==> src/rtl/pipelined_barrel_shifter.sv <==
// Pipelined barrel shifter: rotate, logical shift or arithmetic shift of a DATA_WIDTH
// vector, left or right, by a per-transaction amount. One registered mux level per amount
// bit, with valid/ready handshakes and full back-pressure on both sides.
// DATA_WIDTH must be at least 2.
module pipelined_barrel_shifter #(
    parameter int unsigned DATA_WIDTH   = 8,
    parameter int unsigned AMOUNT_WIDTH = $clog2(DATA_WIDTH)
) (
    input  logic                    clock,
    input  logic                    resetn,
    input  logic [DATA_WIDTH-1:0]   in_data,
    input  logic [AMOUNT_WIDTH-1:0] in_amount,
    input  logic                    in_direction,
    input  logic [1:0]              in_mode,
    input  logic                    in_valid,
    output logic                    in_ready,
    output logic [DATA_WIDTH-1:0]   out_data,
    output logic                    out_valid,
    input  logic                    out_ready
);

    // Per-stage registers; index i holds the result of stage i.
    logic [AMOUNT_WIDTH-1:0]                   valid_q;
    logic [AMOUNT_WIDTH-1:0][DATA_WIDTH-1:0]   data_q;
    logic [AMOUNT_WIDTH-1:0][AMOUNT_WIDTH-1:0] amount_q;
    logic [AMOUNT_WIDTH-1:0]                   dir_q;
    logic [AMOUNT_WIDTH-1:0][1:0]              mode_q;

    // Stage inputs (stage 0 takes the input port, stage i takes stage i-1) and results.
    logic [AMOUNT_WIDTH-1:0]                   src_valid;
    logic [AMOUNT_WIDTH-1:0][DATA_WIDTH-1:0]   src_data;
    logic [AMOUNT_WIDTH-1:0][AMOUNT_WIDTH-1:0] src_amount;
    logic [AMOUNT_WIDTH-1:0]                   src_dir;
    logic [AMOUNT_WIDTH-1:0][1:0]              src_mode;
    logic [AMOUNT_WIDTH-1:0][DATA_WIDTH-1:0]   res_data;

    logic [AMOUNT_WIDTH-1:0] adv;
    logic                    adv_chain;

    // One operation by a fixed distance s. Arithmetic right keeps the current MSB, which
    // equals the original MSB because earlier right-shift stages never change it.
    function automatic logic [DATA_WIDTH-1:0] stage_op(input logic [DATA_WIDTH-1:0] d,
                                                        input logic left,
                                                        input logic [1:0] mode,
                                                        input int unsigned s);
        logic [DATA_WIDTH-1:0] r;
        r = d;
        if (s != 0) begin
            case (mode)
                2'b01:   r = left ? (d << s) : (d >> s);
                2'b10:   r = left ? (d << s) : $unsigned($signed(d) >>> s);
                default: r = left ? ((d << s) | (d >> (DATA_WIDTH - s)))
                                  : ((d >> s) | (d << (DATA_WIDTH - s)));
            endcase
        end
        return r;
    endfunction

    // Route stage inputs and apply each stage's conditional operation.
    always_comb begin
        src_valid  = '0;
        src_data   = '0;
        src_amount = '0;
        src_dir    = '0;
        src_mode   = '0;
        res_data   = '0;
        src_valid[0]  = in_valid;
        src_data[0]   = in_data;
        src_amount[0] = in_amount;
        src_dir[0]    = in_direction;
        src_mode[0]   = in_mode;
        for (int i = 1; i < int'(AMOUNT_WIDTH); i++) begin
            src_valid[i]  = valid_q[i-1];
            src_data[i]   = data_q[i-1];
            src_amount[i] = amount_q[i-1];
            src_dir[i]    = dir_q[i-1];
            src_mode[i]   = mode_q[i-1];
        end
        for (int i = 0; i < int'(AMOUNT_WIDTH); i++) begin
            res_data[i] = src_amount[i][i]
                        ? stage_op(src_data[i], src_dir[i], src_mode[i],
                                   (32'd1 << i) % DATA_WIDTH)
                        : src_data[i];
        end
    end

    // Advance chain from the output back: a stage moves if it is empty or its successor moves.
    always_comb begin
        adv       = '0;
        adv_chain = out_ready;
        for (int i = int'(AMOUNT_WIDTH) - 1; i >= 0; i--) begin
            adv[i]    = !valid_q[i] || adv_chain;
            adv_chain = adv[i];
        end
    end

    // Stage registers; reset discards every in-flight transaction.
    always_ff @(posedge clock or negedge resetn) begin
        if (!resetn) begin
            valid_q  <= '0;
            data_q   <= '0;
            amount_q <= '0;
            dir_q    <= '0;
            mode_q   <= '0;
        end else begin
            for (int i = 0; i < int'(AMOUNT_WIDTH); i++) begin
                if (adv[i]) begin
                    valid_q[i]  <= src_valid[i];
                    data_q[i]   <= res_data[i];
                    amount_q[i] <= src_amount[i];
                    dir_q[i]    <= src_dir[i];
                    mode_q[i]   <= src_mode[i];
                end
            end
        end
    end

    assign in_ready  = adv[0];
    assign out_valid = valid_q[AMOUNT_WIDTH-1];
    assign out_data  = data_q[AMOUNT_WIDTH-1];

    // Low amount bits of later stages and the last stage's control are not consumed.
    logic unused_ctrl;
    assign unused_ctrl = ^{src_amount, amount_q[AMOUNT_WIDTH-1], dir_q[AMOUNT_WIDTH-1],
                           mode_q[AMOUNT_WIDTH-1]};

endmodule

==> config.mk <==
export PLATFORM = ihp-sg13g2
export DESIGN_NAME = pipelined_barrel_shifter
export DESIGN_NICKNAME = d
export VERILOG_FILES = /design/src/rtl/pipelined_barrel_shifter.sv
export SDC_FILE = /design/constraint.sdc
export NUM_CORES = 1
export LEC_CHECK = 0
export BUFFER_PORTS_ARGS = -buffer_cell sg13g2_buf_2
export CELL_PAD_IN_SITES_DETAIL_PLACEMENT = 1
export CELL_PAD_IN_SITES_GLOBAL_PLACEMENT = 1
export CORE_MARGIN = 17
export CORE_UTILIZATION = 41
export DETAILED_ROUTE_END_ITERATION = 8
export GPL_TIMING_DRIVEN = 0
export HOLD_SLACK_MARGIN = 0.06
export PLACE_DENSITY_LB_ADDON = 0.1
export SLEW_MARGIN = 0
export SYNTH_ARGS = -nofsm -noshare
export SYNTH_HDL_FRONTEND = slang
export SYNTH_SLANG_ARGS = --single-unit
==> constraint.sdc <==
create_clock -name clock -period 0.8 [get_ports clock]
set_input_delay 0.04 -clock clock [delete_from_list [all_inputs] [get_ports clock]]
set_output_delay 0.04 -clock clock [all_outputs]
set_load 0.02 [all_outputs]
==> ihp-sg13g2_excerpts/config.mk <==
# Excerpt of ihp-sg13g2/config.mk
# The design's config.mk overrides what is set with ?=.
export DONT_USE_CELLS += \
sg13g2_lgcp_1 \
sg13g2_sighold \
sg13g2_slgcp_1 \
sg13g2_dfrbp_2
export CORE_MARGIN ?= 17.5
export PLACE_DENSITY ?= 0.65
export MIN_ROUTING_LAYER    ?= Metal2
export MAX_ROUTING_LAYER    ?= Metal5
==> ihp-sg13g2_excerpts/tech.lef <==
# Excerpt of ihp-sg13g2/lef/sg13g2_tech.lef
LAYER Metal2
  TYPE ROUTING ;
  DIRECTION VERTICAL ;
  PITCH 0.48 ;
  WIDTH 0.20 ;
END Metal2
LAYER Metal3
  TYPE ROUTING ;
  DIRECTION HORIZONTAL ;
  PITCH 0.42 ;
  WIDTH 0.20 ;
END Metal3
LAYER Metal4
  TYPE ROUTING ;
  DIRECTION VERTICAL ;
  PITCH 0.48 ;
  WIDTH 0.20 ;
END Metal4
LAYER Metal5
  TYPE ROUTING ;
  DIRECTION HORIZONTAL ;
  PITCH 0.42 ;
  WIDTH 0.20 ;
END Metal5
# Excerpt of ihp-sg13g2/lef/sg13g2_stdcell.lef
SITE CoreSite
  CLASS CORE ;
  SIZE 0.48 BY 3.78 ;
END CoreSite
==> ihp-sg13g2_excerpts/setRC.tcl <==
# Excerpt of ihp-sg13g2/setRC.tcl
# kohm/um and pF/um, for estimates until the routed wires are extracted.
set_layer_rc -layer Metal2 -resistance 2.53519E-03 -capacitance 1.69121E-04
set_layer_rc -layer Metal3 -resistance 1.54329E-03 -capacitance 1.82832E-04
set_layer_rc -layer Metal4 -resistance 6.31424E-04 -capacitance 1.66454E-04
set_layer_rc -layer Metal5 -resistance 6.84051E-04 -capacitance 8.57431E-05
set_wire_rc -signal -resistance 2.07259E-03 -capacitance 1.73072E-04
set_wire_rc -clock -resistance 2.48603E-03 -capacitance 1.44812E-04
==> ihp-sg13g2_excerpts/cells.lib <==
/* Parts of the Liberty data used for synthesis and timing (excerpt, values as in the source).
   Cells: for some kinds of gate, the type with the most instances after synthesis (run 1). Some
   cells of the worst setup path after layout (run 1) are included. Delay tables are given for some
   arcs of that path, cut to the rows and columns near its slews and loads. Of an arc's conditions,
   only those that set its delay on the path are kept. The other tables are samples, cut to their
   first index points. Other cells, attributes and tables are omitted. */
/* ihp-sg13g2/lib/sg13g2_stdcell_typ_1p20V_25C.lib */
library (sg13g2_stdcell_typ_1p20V_25C) {
  delay_model : table_lookup;
  capacitive_load_unit (1,pf);
  leakage_power_unit : "1pW";
  time_unit : "1ns";
  voltage_unit : "1V";
  input_threshold_pct_fall : 50;
  input_threshold_pct_rise : 50;
  nom_temperature : 25;
  nom_voltage : 1.2;
  output_threshold_pct_fall : 50;
  output_threshold_pct_rise : 50;
  slew_lower_threshold_pct_fall : 20;
  slew_lower_threshold_pct_rise : 20;
  slew_upper_threshold_pct_fall : 80;
  slew_upper_threshold_pct_rise : 80;
  operating_conditions (sg13g2_stdcell_typ_1p20V_25C) {
    process : 1;
    temperature : 25;
    voltage : 1.2;
  }
  lu_table_template (TIMING_DELAY_7x7ds1) {
    variable_1 : input_net_transition;
    variable_2 : total_output_net_capacitance;
  }
  power_lut_template (passive_POWER_7x1ds1) {
    variable_1 : input_transition_time;
  }
  cell (sg13g2_buf_16) {
    area : 45.36;
    pin (X) {
      direction : "output";
      function : "A";
      timing () {
        related_pin : "A";
        timing_sense : positive_unate;
        timing_type : combinational;
        cell_rise (TIMING_DELAY_7x7ds1) {
          index_1 ("0.0186, 0.0966");
          index_2 ("0.001, 0.3744, 0.624");
          values ( \
            "0.0559696, 0.129942, 0.174003", \
            "0.09361, 0.168776, 0.212744" \
          );
        }
      }
    }
    pin (A) {
      direction : "input";
      capacitance : 0.0170499;
    }
  }
  cell (sg13g2_dfrbpq_1) {
    area : 48.9888;
    cell_leakage_power : 510.516;
    pin (Q) {
      direction : "output";
      function : "IQ";
    }
    pin (CLK) {
      direction : "input";
      capacitance : 0.00276968;
      internal_power () {
        rise_power (passive_POWER_7x1ds1) {
          index_1 ("0.0186, 0.0966, 0.174");
          values ( \
            "0.0110468, 0.0106605, 0.0106869" \
          );
        }
      }
    }
    pin (D) {
      direction : "input";
      capacitance : 0.00141962;
    }
    pin (RESET_B) {
      direction : "input";
      capacitance : 0.00508666;
    }
    ff (IQ,IQN) {
      clear : "RESET_B'";
      clocked_on : "CLK";
      next_state : "D";
    }
  }
  cell (sg13g2_dfrbpq_2) {
    area : 50.8032;
    pin (Q) {
      direction : "output";
      function : "IQ";
      timing () {
        related_pin : "CLK";
        timing_sense : non_unate;
        timing_type : rising_edge;
        cell_rise (TIMING_DELAY_7x7ds1) {
          index_1 ("0.0186, 0.0966");
          index_2 ("0.001, 0.0468");
          values ( \
            "0.167479, 0.239245", \
            "0.205028, 0.276785" \
          );
        }
      }
    }
    pin (CLK) {
      direction : "input";
      capacitance : 0.00277906;
    }
    pin (D) {
      direction : "input";
      capacitance : 0.00142328;
    }
    pin (RESET_B) {
      direction : "input";
      capacitance : 0.00513072;
    }
    ff (IQ,IQN) {
      clear : "RESET_B'";
      clocked_on : "CLK";
      next_state : "D";
    }
  }
  cell (sg13g2_nand2_1) {
    area : 7.2576;
    cell_leakage_power : 81.2456;
    pin (Y) {
      direction : "output";
      function : "!(A*B)";
    }
    pin (A) {
      direction : "input";
      capacitance : 0.00288593;
    }
    pin (B) {
      direction : "input";
      capacitance : 0.00297812;
    }
  }
  cell (sg13g2_nand3b_1) {
    area : 12.7008;
    pin (Y) {
      direction : "output";
      function : "!(!A_N*B*C)";
      timing () {
        related_pin : "B";
        timing_sense : negative_unate;
        timing_type : combinational;
        cell_fall (TIMING_DELAY_7x7ds1) {
          index_1 ("0.0186, 0.0966");
          index_2 ("0.001, 0.0234");
          values ( \
            "0.0562315, 0.19242", \
            "0.0810279, 0.225939" \
          );
        }
      }
    }
    pin (A_N) {
      direction : "input";
      capacitance : 0.00222256;
    }
    pin (B) {
      direction : "input";
      capacitance : 0.00297309;
    }
    pin (C) {
      direction : "input";
      capacitance : 0.00298984;
    }
  }
  cell (sg13g2_nor2_2) {
    area : 10.8864;
    pin (Y) {
      direction : "output";
      function : "!(A+B)";
      timing () {
        related_pin : "B";
        timing_sense : negative_unate;
        timing_type : combinational;
        cell_rise (TIMING_DELAY_7x7ds1) {
          index_1 ("0.0966, 0.174, 0.3294");
          index_2 ("0.001, 0.0234");
          values ( \
            "0.0515849, 0.133242", \
            "0.062146, 0.161613", \
            "0.0767924, 0.204997" \
          );
        }
      }
    }
    pin (A) {
      direction : "input";
      capacitance : 0.00580332;
    }
    pin (B) {
      direction : "input";
      capacitance : 0.00560432;
    }
  }
  cell (sg13g2_o21ai_1) {
    area : 9.072;
    cell_leakage_power : 126.64;
    pin (Y) {
      direction : "output";
      function : "!((A1+A2)*B1)";
      timing () {
        related_pin : "B1";
        timing_sense : negative_unate;
        timing_type : combinational;
        when : "(!A1 * A2)";
        cell_rise (TIMING_DELAY_7x7ds1) {
          index_1 ("0.0186, 0.0966");
          index_2 ("0.001, 0.0234, 0.039");
          values ( \
            "0.0262113, 0.103863, 0.156151", \
            "0.049992, 0.147256, 0.200681" \
          );
        }
      }
    }
    pin (A1) {
      direction : "input";
      capacitance : 0.00337155;
    }
    pin (A2) {
      direction : "input";
      capacitance : 0.0033406;
    }
    pin (B1) {
      direction : "input";
      capacitance : 0.00320963;
    }
  }
}
# The excerpt's cells in the synthesized netlist (run 1)
[synth_cell_usage]
columns = ["cell_type", "n", "total_area_um2"]
rows = [
  ["dfrbpq_1", 36, 1763.6],
  ["o21ai_1", 31, 281.2],
  ["nand2_1", 26, 188.7],
  ["nand3b_1", 2, 25.4],
  ["nor2_2", 1, 10.9],
  ["other types (17)", 115, 1128.3],
  ["total", 211, 3398.1],
]

# Slew, load and delay along the final worst setup path (run 1)
# Loads are pin plus wire capacitance. Wire resistance can move a delay away from a plain table lookup.
[layout_launch]
path_type = "register to register"
launch_clock_arrival_ns = 0.2242
[layout_arcs]
columns = ["cell_type", "arc", "edge_in_out", "wire_delay_in_ns", "input_slew_ns", "fanout", "load_pF", "cell_delay_ns", "out_arrival_ns"]
rows = [
  ["dfrbpq_2", "CLK to Q", "rise to rise", 0.0000, 0.0409, 3, 0.0118, 0.1951, 0.4193],
  ["nand3b_1", "B to Y", "rise to fall", 0.0002, 0.0378, 2, 0.0155, 0.1520, 0.5714],
  ["nor2_2", "B to Y", "fall to rise", 0.0003, 0.1498, 2, 0.0137, 0.1120, 0.6837],
  ["buf_2", "A to X", "rise to rise", 0.0001, 0.0922, 2, 0.0155, 0.1138, 0.7976],
  ["buf_8", "A to X", "rise to rise", 0.0003, 0.0441, 3, 0.0326, 0.0805, 0.8784],
  ["buf_16", "A to X", "rise to rise", 0.0005, 0.0298, 8, 0.0461, 0.0702, 0.9491],
  ["nand2_2", "B to Y", "rise to fall", 0.0004, 0.0253, 1, 0.0039, 0.0420, 0.9916],
  ["o21ai_1", "B1 to Y", "fall to rise", 0.0000, 0.0404, 1, 0.0037, 0.0429, 1.0345],
]
[layout_capture]
t_arrival_ns = 1.0345
required_ns = 0.8974
path_slack_ns = -0.1371

==> results of run 1 <==
## metal layers
layer	wire length (um)	up-vias	track usage, %	share of wire [%]
Metal4	227	0	0	3.1
Metal5	0	-	0	0
Metal1	-	920	-	-
Metal2	4152	779	17.96	58
Metal3	2830	31	9.267	39
## power by group through the flow
| stage | Sequential [mW] | Clock, mW | Combinational [mW] |
|---|---|---|---|
| after floorplan | 2.97 | 0 | 0.575 |
| after global placement | 3.01 | 0 | 0.823 |
| after detailed placement | 3.02 | 0 | 0.858 |
| after CTS | 3.01 | 0.920 | 1.04 |
| after global routing | 3.05 | 1.01 | 1.23 |
| final | 3.01 | 0.904 | 1.13 |
## final cells by class
cell class	count	area [um2]	area share [%]
Multi-Input combinational cell	151	1553	33.79
Buffer	15	147.0	3.198
Timing Repair Buffer	75	892.7	19.42
Sequential cell	36	1776	38.65
Clock buffer	12	152.4	3.316
Clock inverter	4	21.77	0.4737
Inverter	7	52.62	1.145
## cell families after synthesis
family                 count (synthesis)  share of synthesized area (%)
buffers and inverters                 24                          4.859
AND/OR/NAND/NOR                       74                          18.21
XOR/XNOR                               4                          1.709
flip-flops                            36                          51.90
multiplexers                          12                          6.407
AO/OA/AOI/OAI                         61                          16.92
## timing repair
item                       CTS  global route
setup buffers               21             9
hold endpoints to repair     7             0
gates resized for setup     41            15
pin swaps                   13            12
hold buffers                 7             0
setup endpoints to repair   43            35
## synth_stat cells (2+ instances only)
| cell type | instances | area share [%] |
|---|---|---|
| nor3_1 | 4 | 1.1 |
| xor2_1 | 2 | 0.85 |
| nor2_1 | 10 | 2.1 |
| a22oi_1 | 8 | 2.6 |
| nand2b_1 | 12 | 3.2 |
| dfrbpq_1 | 36 | 52 |
| buf_1 | 16 | 3.4 |
| inv_1 | 6 | 0.96 |
| nand3_1 | 7 | 1.9 |
| and2_1 | 8 | 2.1 |
| a21oi_1 | 20 | 5.3 |
| nor2b_1 | 3 | 0.80 |
| mux2_1 | 12 | 6.4 |
| o21ai_1 | 31 | 8.3 |
| a21o_1 | 2 | 0.75 |
| nand3b_1 | 2 | 0.75 |
| xnor2_1 | 2 | 0.85 |
| nand2_1 | 26 | 5.6 |
## worst max-delay path, delay by kind of cell, from the launching register on
family                 cells  cell delay [ps]
AOI/OAI and AO/OA          1               40
buffers and inverters      3              260
DFF                        1              200
and+or+nand+nor            3              300
## state kept, by name, indices dropped and copies added, names as in the netlist
| name | count |
|---|---|
| amount_q | 3 |
| data_q | 16 |
| dir_q | 2 |
| mode_q | 4 |
| out_data | 8 |
| valid_q | 3 |
## worst min-delay path by stage
stage,slack (ps),from,cells after the start,end
after floorplan,140,resetn,0,amount_q[1]$_DFFE_PN0P_
after global placement,200,in_valid,2,valid_q[0]$_DFFE_PN0P_
after detailed placement,200,in_valid,2,valid_q[0]$_DFFE_PN0P_
after CTS,70,in_data[5],3,data_q[5]$_DFFE_PN0P_
after global routing,80,in_direction,3,dir_q[0]$_DFFE_PN0P_
final,70,in_data[5],3,data_q[5]$_DFFE_PN0P_
==> metrics, run 1 <==
outcome finished with violations; failing checks setup timing; Synth cell types 22; Routed Antenna Nets 0; root buffer cell buf_4; initial antenna violation count 0; Reg clk slew, reported paths 40 ps; Sw Ratio 22.91%; Logic pwr share 22.3%; top_reg_cell synth dfrbpq_1; Final setup viols 30; WP data required about 900 ps; Die Y 125.0 um; Post-Syn Area about 0.0034 mm2; pins over their fanout limit 0; Leakage 207.3 nW; setup TNS -2280 ps; Final Power between 5 and 6 mW; nets approximately 310; Peak VDD IR between 8 and 9 mV; Crit Path Category reg -> reg; crit path cell chain nand3b_1 -> nor2_2 -> buf_2 -> buf_8 -> buf_16 -> nand2_2 -> o21ai_1; min Tclk post-route 937.1 ps; Fin. Hold Viols 0; Via density around 5.8; most frequent cells in the layout 37 x buf_2, 37 x buf_1, 31 x o21ai_1; Final Cell Area 0.004596 mm2; total number of vias 1730; Setup WS post-layout -137.1 ps; DR pass1 iterations 4; dpl hpwl 4985 um; syn_nets 229; clk sinks 36; dpl cell area 0.003769 mm2; H-tree levels 3; Fillers 541; #FFs+latches synth 36; routed wire length 7211 um; Flop pwr share 59.7%; Synth warnings 1; pin count of the biggest net entering global routing 9; share of cells above drive strength 1 29.00%; register area share after synthesis between 50% and 60%; TritonCTS Buffers 9; DP Worst Slack -416.2 ps; power density over the cells roughly 1100 mW/mm2; wire per inst 24.04 um; Worst-Margin Slew approximately 260 ps; # DRC 0; CP max stage delay about 200 ps; synthesis-to-layout area growth 35.24%; clock latency on the worst-skew pair ~230 ps; global route overflow 0; initial drt markers 86; Layout Cells excl Fill 300; Syn Inst Count 211; Switch Pwr 1.156 mW; r2r setup slk -140 ps; Achievable Freq 1067 MHz; CP Launch Type flip-flop; Final Slew Violations 0; Pint roughly 4 mW; Worst Setup End Kind flip-flop; Setup crit end data_q[3]$_DFFE_PN0P_; synthesized area per cell 16.11 um2; Initial Utilization 43.09%; Tapcell Cnt 0; Die Area 0.01564 mm2; Clk network pwr share about 18%; WP data arrival around 1000 ps; io pins 28; CP startpoint valid_q[2]$_DFFE_PN0P_; first-pass GRT wire length 11180 um; worst r2r dst data_q[3]$_DFFE_PN0P_; unrepaired setup endpoints after global routing true; relative slew slack 89.80%; die width 125.0 um; core area 0.007887 mm2; Routability Congestion a little over 0.5; clock skew between 5 and 6 ps; final worst-path cycle share 117.1%; GRT Total Usage 6.529%; number of global-route vias before repair 1795; CTS tree done; R2R depth 7; Cells after DPL 250; maximum clock path buffer count 2; Critical-path top delay cell dfrbpq_2; FP Rows 23; fin util 58.27%; ant diodes 0; RR Startpoint valid_q[2]$_DFFE_PN0P_; Worst Hold Class in -> reg; max-cap violation count 0; crit-path max FO 8; WHS around 74 ps; Buffers on Ports 27
Power figures use the tool's default switching activity.
==> inputs of run 2 (changes only) <==
--- a/config.mk
+++ b/config.mk
@@ -13,7 +13,7 @@
 export DETAILED_ROUTE_END_ITERATION = 8
 export GPL_TIMING_DRIVEN = 0
 export HOLD_SLACK_MARGIN = 0.06
-export PLACE_DENSITY_LB_ADDON = 0.1
+export PLACE_DENSITY = 0.87
 export SLEW_MARGIN = 0
 export SYNTH_ARGS = -nofsm -noshare
 export SYNTH_HDL_FRONTEND = slang
==> run 2 against run 1 <==
The run still ends with setup timing unresolved. Largest cell class unchanged. Final cell count down 4.0%. Clock power shrank 7.4%. Power fell by 3.0%.
==> metrics, run 2 (same netlist as run 1, synthesis figures left out) <==
GRT Total Usage 6.333%; Top reg by flops data_q; RR Startpoint valid_q[1]$_DFFE_PN0P_; CP Launch Type flip-flop; Fin. Hold Viols 0; CTS tree done; root buffer cell buf_4; most frequent cells in the layout 36 x buf_2, 31 x o21ai_1, 28 x dfrbpq_1; min Tclk post-route 909.6 ps; Clk network pwr share 17.1%; maximum clock path buffer count 2; Routability Congestion 0.4930; synthesis-to-layout area growth 29.79%; clk sinks 36; crit-path max FO 4; hold_sp in_data[5]; Fillers 539; share of cells above drive strength 1 between 20 and 30%; Setup WS post-layout -109.6 ps; outcome finished with violations; most common cell after layout, fill and taps aside buf_2; Die Y 125.0 um; dpl hpwl 4950 um; r2r setup slk -110 ps; Sw Ratio 22.32%; Logic pwr share 21.3%; Via density between 5 and 6; clock latency on the worst-skew pair between 200 and 250 ps; max reg flops 16; Switch Pwr 1.092 mW; Pint 3.801 mW; Worst Hold Class in -> reg; first-pass GRT wire length 10970 um; Flop pwr share a little over 60%; die width 125.0 um; Crit Path Category reg -> reg; footprint of the multi-input gates ~0.0015 mm2; pin count of the biggest net entering global routing 9; TritonCTS Buffers 9; ant diodes 0; Worst Setup End Kind flip-flop; worst r2r dst mode_q[0]$_DFFE_PN0P_; Leakage 218.1 nW; R2R depth 6; max-cap violation count 0; Initial Utilization 43.09%; Final setup viols 24; Routed Antenna Nets 0; routed wire length ~6900 um; number of global-route vias before repair 1720; core area 0.007887 mm2; failing checks setup timing; # DRC 0; Tapcell Cnt 0; fin util 55.92%; Seq. cell area 0.001778 mm2; initial drt markers just over 90; io pins 28; initial antenna violation count 0; Die Area 0.01564 mm2; H-tree levels 3; DR pass1 iterations 4; Achievable Freq 1099 MHz; hold endpoint data_q[5]$_DFFE_PN0P_; Worst-Margin Slew 228.2 ps; Final Slew Violations 0; Buffers on Ports 27; DP Worst Slack -396.5 ps; FP Rows 23; global route overflow 0; WP data arrival a little over 1000 ps; nets 304; hold depth 3; wire per inst 23.78 um; relative slew slack 90.90%; clock skew 5.926 ps; Peak VDD IR 7.704 mV; WP data required 910 ps; Reg clk slew, reported paths 40 ps; WHS 72.09 ps; power density over the cells 1109 mW/mm2; total number of vias 1695; unrepaired setup endpoints after global routing true; pins over their fanout limit 0; final worst-path cycle share 113.7%
==> run 2: cell count changes in the layout (fill, tap and decap cells not counted), sizes merged <==
cell	previous run	this run
buf	95	85
dlygate4sd3	7	5
==> run 2: worst max path at each step <==
stage                                 startpoint               endpoint  slack, ps  cells after the start
final                     valid_q[1]$_DFFE_PN0P_  mode_q[0]$_DFFE_PN0P_       -110                      6
after global routing      valid_q[2]$_DFFE_PN0P_  mode_q[0]$_DFFE_PN0P_       -190                      6
after CTS                 valid_q[2]$_DFFE_PN0P_  mode_q[1]$_DFFE_PN0P_       -110                      6
after detailed placement  valid_q[2]$_DFFE_PN0P_  data_q[4]$_DFFE_PN0P_       -400                      6
after global placement    valid_q[2]$_DFFE_PN0P_  data_q[7]$_DFFE_PN0P_       -180                      5
after floorplan           valid_q[2]$_DFFE_PN0P_  data_q[0]$_DFFE_PN0P_       -100                      4
==> run 2: timing repair <==
item,in CTS,in global routing
gates cloned,0,0
endpoints found under the hold margin,5,0
endpoints found under the setup margin,35,35
hold buffers,5,0
gates resized for setup,28,16
setup buffers,13,8
pin swaps,11,5
==> run 2: critical path, stage by stage (launching register included) <==
cell and delay, ps:
dfrbpq_1 190, nand3b_1 90, buf_4 100, nor2_2 60, buf_2 100, buf_2 100
mux2_1 160
==> run 2: area by class of cell <==
cell class	instances	share of cell area, %
Buffer	15	3.332
Sequential cell	36	40.31
Clock inverter	4	0.4936
Timing Repair Buffer	66	17.40
Clock buffer	9	2.962
Inverter	7	1.028
Multi-Input combinational cell	151	34.47
==> run 2: power by group through the flow <==
stage	sequential (mW)	combinational (mW)	clock [mW]
floorplan	2.97	0.575	0
global placement	3.01	0.801	0
detailed placement	3.03	0.851	0
CTS	3.01	0.966	0.860
global route	3.05	1.15	0.940
finish	3.02	1.04	0.837
==> run 2: metrics by stage <==
stage / TNS [ps] / area (um2) / std cells / power (mW)
6_report: -1806 / 4411 / 288 / 4.893
5_1_grt: -3732 / 4411 / 288 / 5.139
4_1_cts: -1312 / 4267 / 280 / 4.836
3_5_place_dp: -5808 / 3776 / 251 / 3.876
3_3_place_gp: -4001 / 3681 / 238 / 3.811
2_1_floorplan: -1554 / 3436 / 211 / 3.543
==> run 2: metal layers <==
metal	track usage [%]	routed length, um	up-vias
Metal5	0	0	-
Metal4	0	89	0
Metal3	8.470	2601	30
Metal2	18.11	4159	764
Metal1	-	-	901
==> inputs of run 3 (changes only) <==
--- a/config.mk
+++ b/config.mk
@@ -9,11 +9,11 @@
 export CELL_PAD_IN_SITES_DETAIL_PLACEMENT = 1
 export CELL_PAD_IN_SITES_GLOBAL_PLACEMENT = 1
 export CORE_MARGIN = 17
-export CORE_UTILIZATION = 41
+export CORE_UTILIZATION = 34
 export DETAILED_ROUTE_END_ITERATION = 8
 export GPL_TIMING_DRIVEN = 0
 export HOLD_SLACK_MARGIN = 0.06
-export PLACE_DENSITY = 0.87
+export PLACE_DENSITY = 0.76
 export SLEW_MARGIN = 0
 export SYNTH_ARGS = -nofsm -noshare
 export SYNTH_HDL_FRONTEND = slang
==> run 3 against run 2 <==
The run still ends with setup timing unresolved. Maximum frequency hardly changed. Flip-flop and latch count is the same. Sequential power barely moved. Sequential share of layout area down 0.43 points. Critical path type unchanged. Critical endpoint is now data_q[6]$_DFFE_PN0P_. Largest cell class unchanged.
==> metrics, run 3 (same netlist as run 1, synthesis figures left out) <==
final worst-path cycle share 113.7%; R2R depth 7; failing checks setup timing; number of global-route vias before repair 1793; unrepaired setup endpoints after global routing true; Die Y roughly 130 um; share of cells above drive strength 1 30.82%; Reg clk slew, reported paths 40 ps; first-pass GRT wire length 10930 um; Via density 5.849; WP data arrival 1000 ps; DR pass1 iterations 4; Setup WS post-layout -109.4 ps; die width 134.0 um; Fin. Hold Viols 0; Buffers on Ports 27; synthesis-to-layout area growth 31.45%; WHS 77.59 ps; pin count of the biggest net entering global routing 9; Leakage 309.8 nW; Fillers approximately 650; dpl cell area 0.003776 mm2; core area 0.009390 mm2; Final setup viols 29; Initial Utilization 36.19%; pins over their fanout limit 0; TritonCTS Buffers 9; Worst Hold Class in -> reg; initial drt markers 66; maximum clock path buffer count 2; dpl hpwl 5124 um; FP Rows 25; clock skew 7.844 ps; Peak VDD IR 16.97 mV; GRT Total Usage 5.540%; hold endpoint data_q[3]$_DFFE_PN0P_; Worst-Margin Slew 238.3 ps; max reg flops 16; nets 308; CTS tree done; Worst Setup End Kind flip-flop; clock latency on the worst-skew pair 230 ps; Routed Antenna Nets 0; Achievable Freq 1100 MHz; outcome finished with violations; routed wire length just over 7000 um; Crit Path Category reg -> reg; H-tree levels 3; Final Power 4.962 mW; max-cap violation count 0; power density over the cells 1111 mW/mm2; root buffer cell buf_4; global route overflow 0; r2r setup slk -110 ps; Tapcell Cnt 0; Final Slew Violations 0; io pins 28; total number of vias around 1700; initial antenna violation count 0; Routability Congestion 0.5038; wire per inst 24.15 um; CP Launch Type flip-flop; hold depth 3; RR Startpoint valid_q[2]$_DFFE_PN0P_; fin util 47.57%; Top reg by flops data_q; clk sinks 36; ant diodes 0; hold_sp in_data[3]; Die Area 0.01795 mm2; most frequent cells in the layout 39 x buf_2, 31 x o21ai_1, 28 x buf_1; WP data required 890 ps; crit-path max FO 8; worst r2r dst data_q[6]$_DFFE_PN0P_; most common cell after layout, fill and taps aside buf_2; relative slew slack 90.50%; # DRC 0; min Tclk post-route a little over 900 ps; Final Cell Area between 0.004 and 0.005 mm2
==> run 3: what timing repair did <==
item / in CTS / in global routing
hold buffers: 7 / 0
pin swaps: 7 / 15
setup endpoints to repair: 35 / 36
endpoints found under the hold margin: 7 / 0
resized for setup: 37 / 18
setup buffers: 20 / 5
==> run 3: through the flow <==
step | worst slack [ps] | setup TNS [ps] | instances
6_report | -109.4 | -1638 | 292
5_1_grt | -182.8 | -3696 | 292
4_1_cts | -88.96 | -1126 | 289
3_5_place_dp | -428.2 | -6653 | 251
3_3_place_gp | -207.8 | -4707 | 238
2_1_floorplan | -97.38 | -1554 | 211
==> run 3: worst max path at each step <==
stage | cells after the start | start | slack [ps] | endpoint
2_1_floorplan | 4 | valid_q[2]$_DFFE_PN0P_ | -100 | data_q[0]$_DFFE_PN0P_
3_3_place_gp | 5 | valid_q[2]$_DFFE_PN0P_ | -210 | data_q[6]$_DFFE_PN0P_
3_5_place_dp | 6 | valid_q[2]$_DFFE_PN0P_ | -430 | data_q[6]$_DFFE_PN0P_
4_1_cts | 5 | valid_q[1]$_DFFE_PN0P_ | -90 | mode_q[0]$_DFFE_PN0P_
5_1_grt | 7 | valid_q[2]$_DFFE_PN0P_ | -180 | data_q[6]$_DFFE_PN0P_
6_report | 7 | valid_q[2]$_DFFE_PN0P_ | -110 | data_q[6]$_DFFE_PN0P_
==> run 3: routing by layer <==
layer / wire length [um] / GRT usage [%] / vias to the layer above
Metal5: 0 / 0 / -
Metal4: 150 / 0.1572 / 0
Metal3: 2806 / 8.032 / 25
Metal2: 4096 / 14.80 / 772
Metal1: - / - / 911
==> run 3: layout make-up <==
type | count | area, um2 | area share, %
inverter | 7 | 45.36 | 1.015
buffer | 15 | 130.6 | 2.924
clock inverter | 4 | 21.77 | 0.4874
timing repair buffer | 70 | 812.9 | 18.20
sequential | 36 | 1782 | 39.89
clock buffer | 9 | 130.6 | 2.924
multi-input combinational | 151 | 1544 | 34.57
==> run 3: power by group <==
group	switching, mW	total [mW]	internal, mW
clock	0.427	0.854	0.427
combinational	0.523	1.08	0.556
sequential	0.187	3.03	2.84
==> run 3: critical path, stage by stage (launching register included) <==
cell	delay, ps
dfrbpq_2	190
nand3b_1	130
nor2_2	100
buf_2	120
buf_8	90
buf_16	70
nand2_2	50
o21ai_1	40
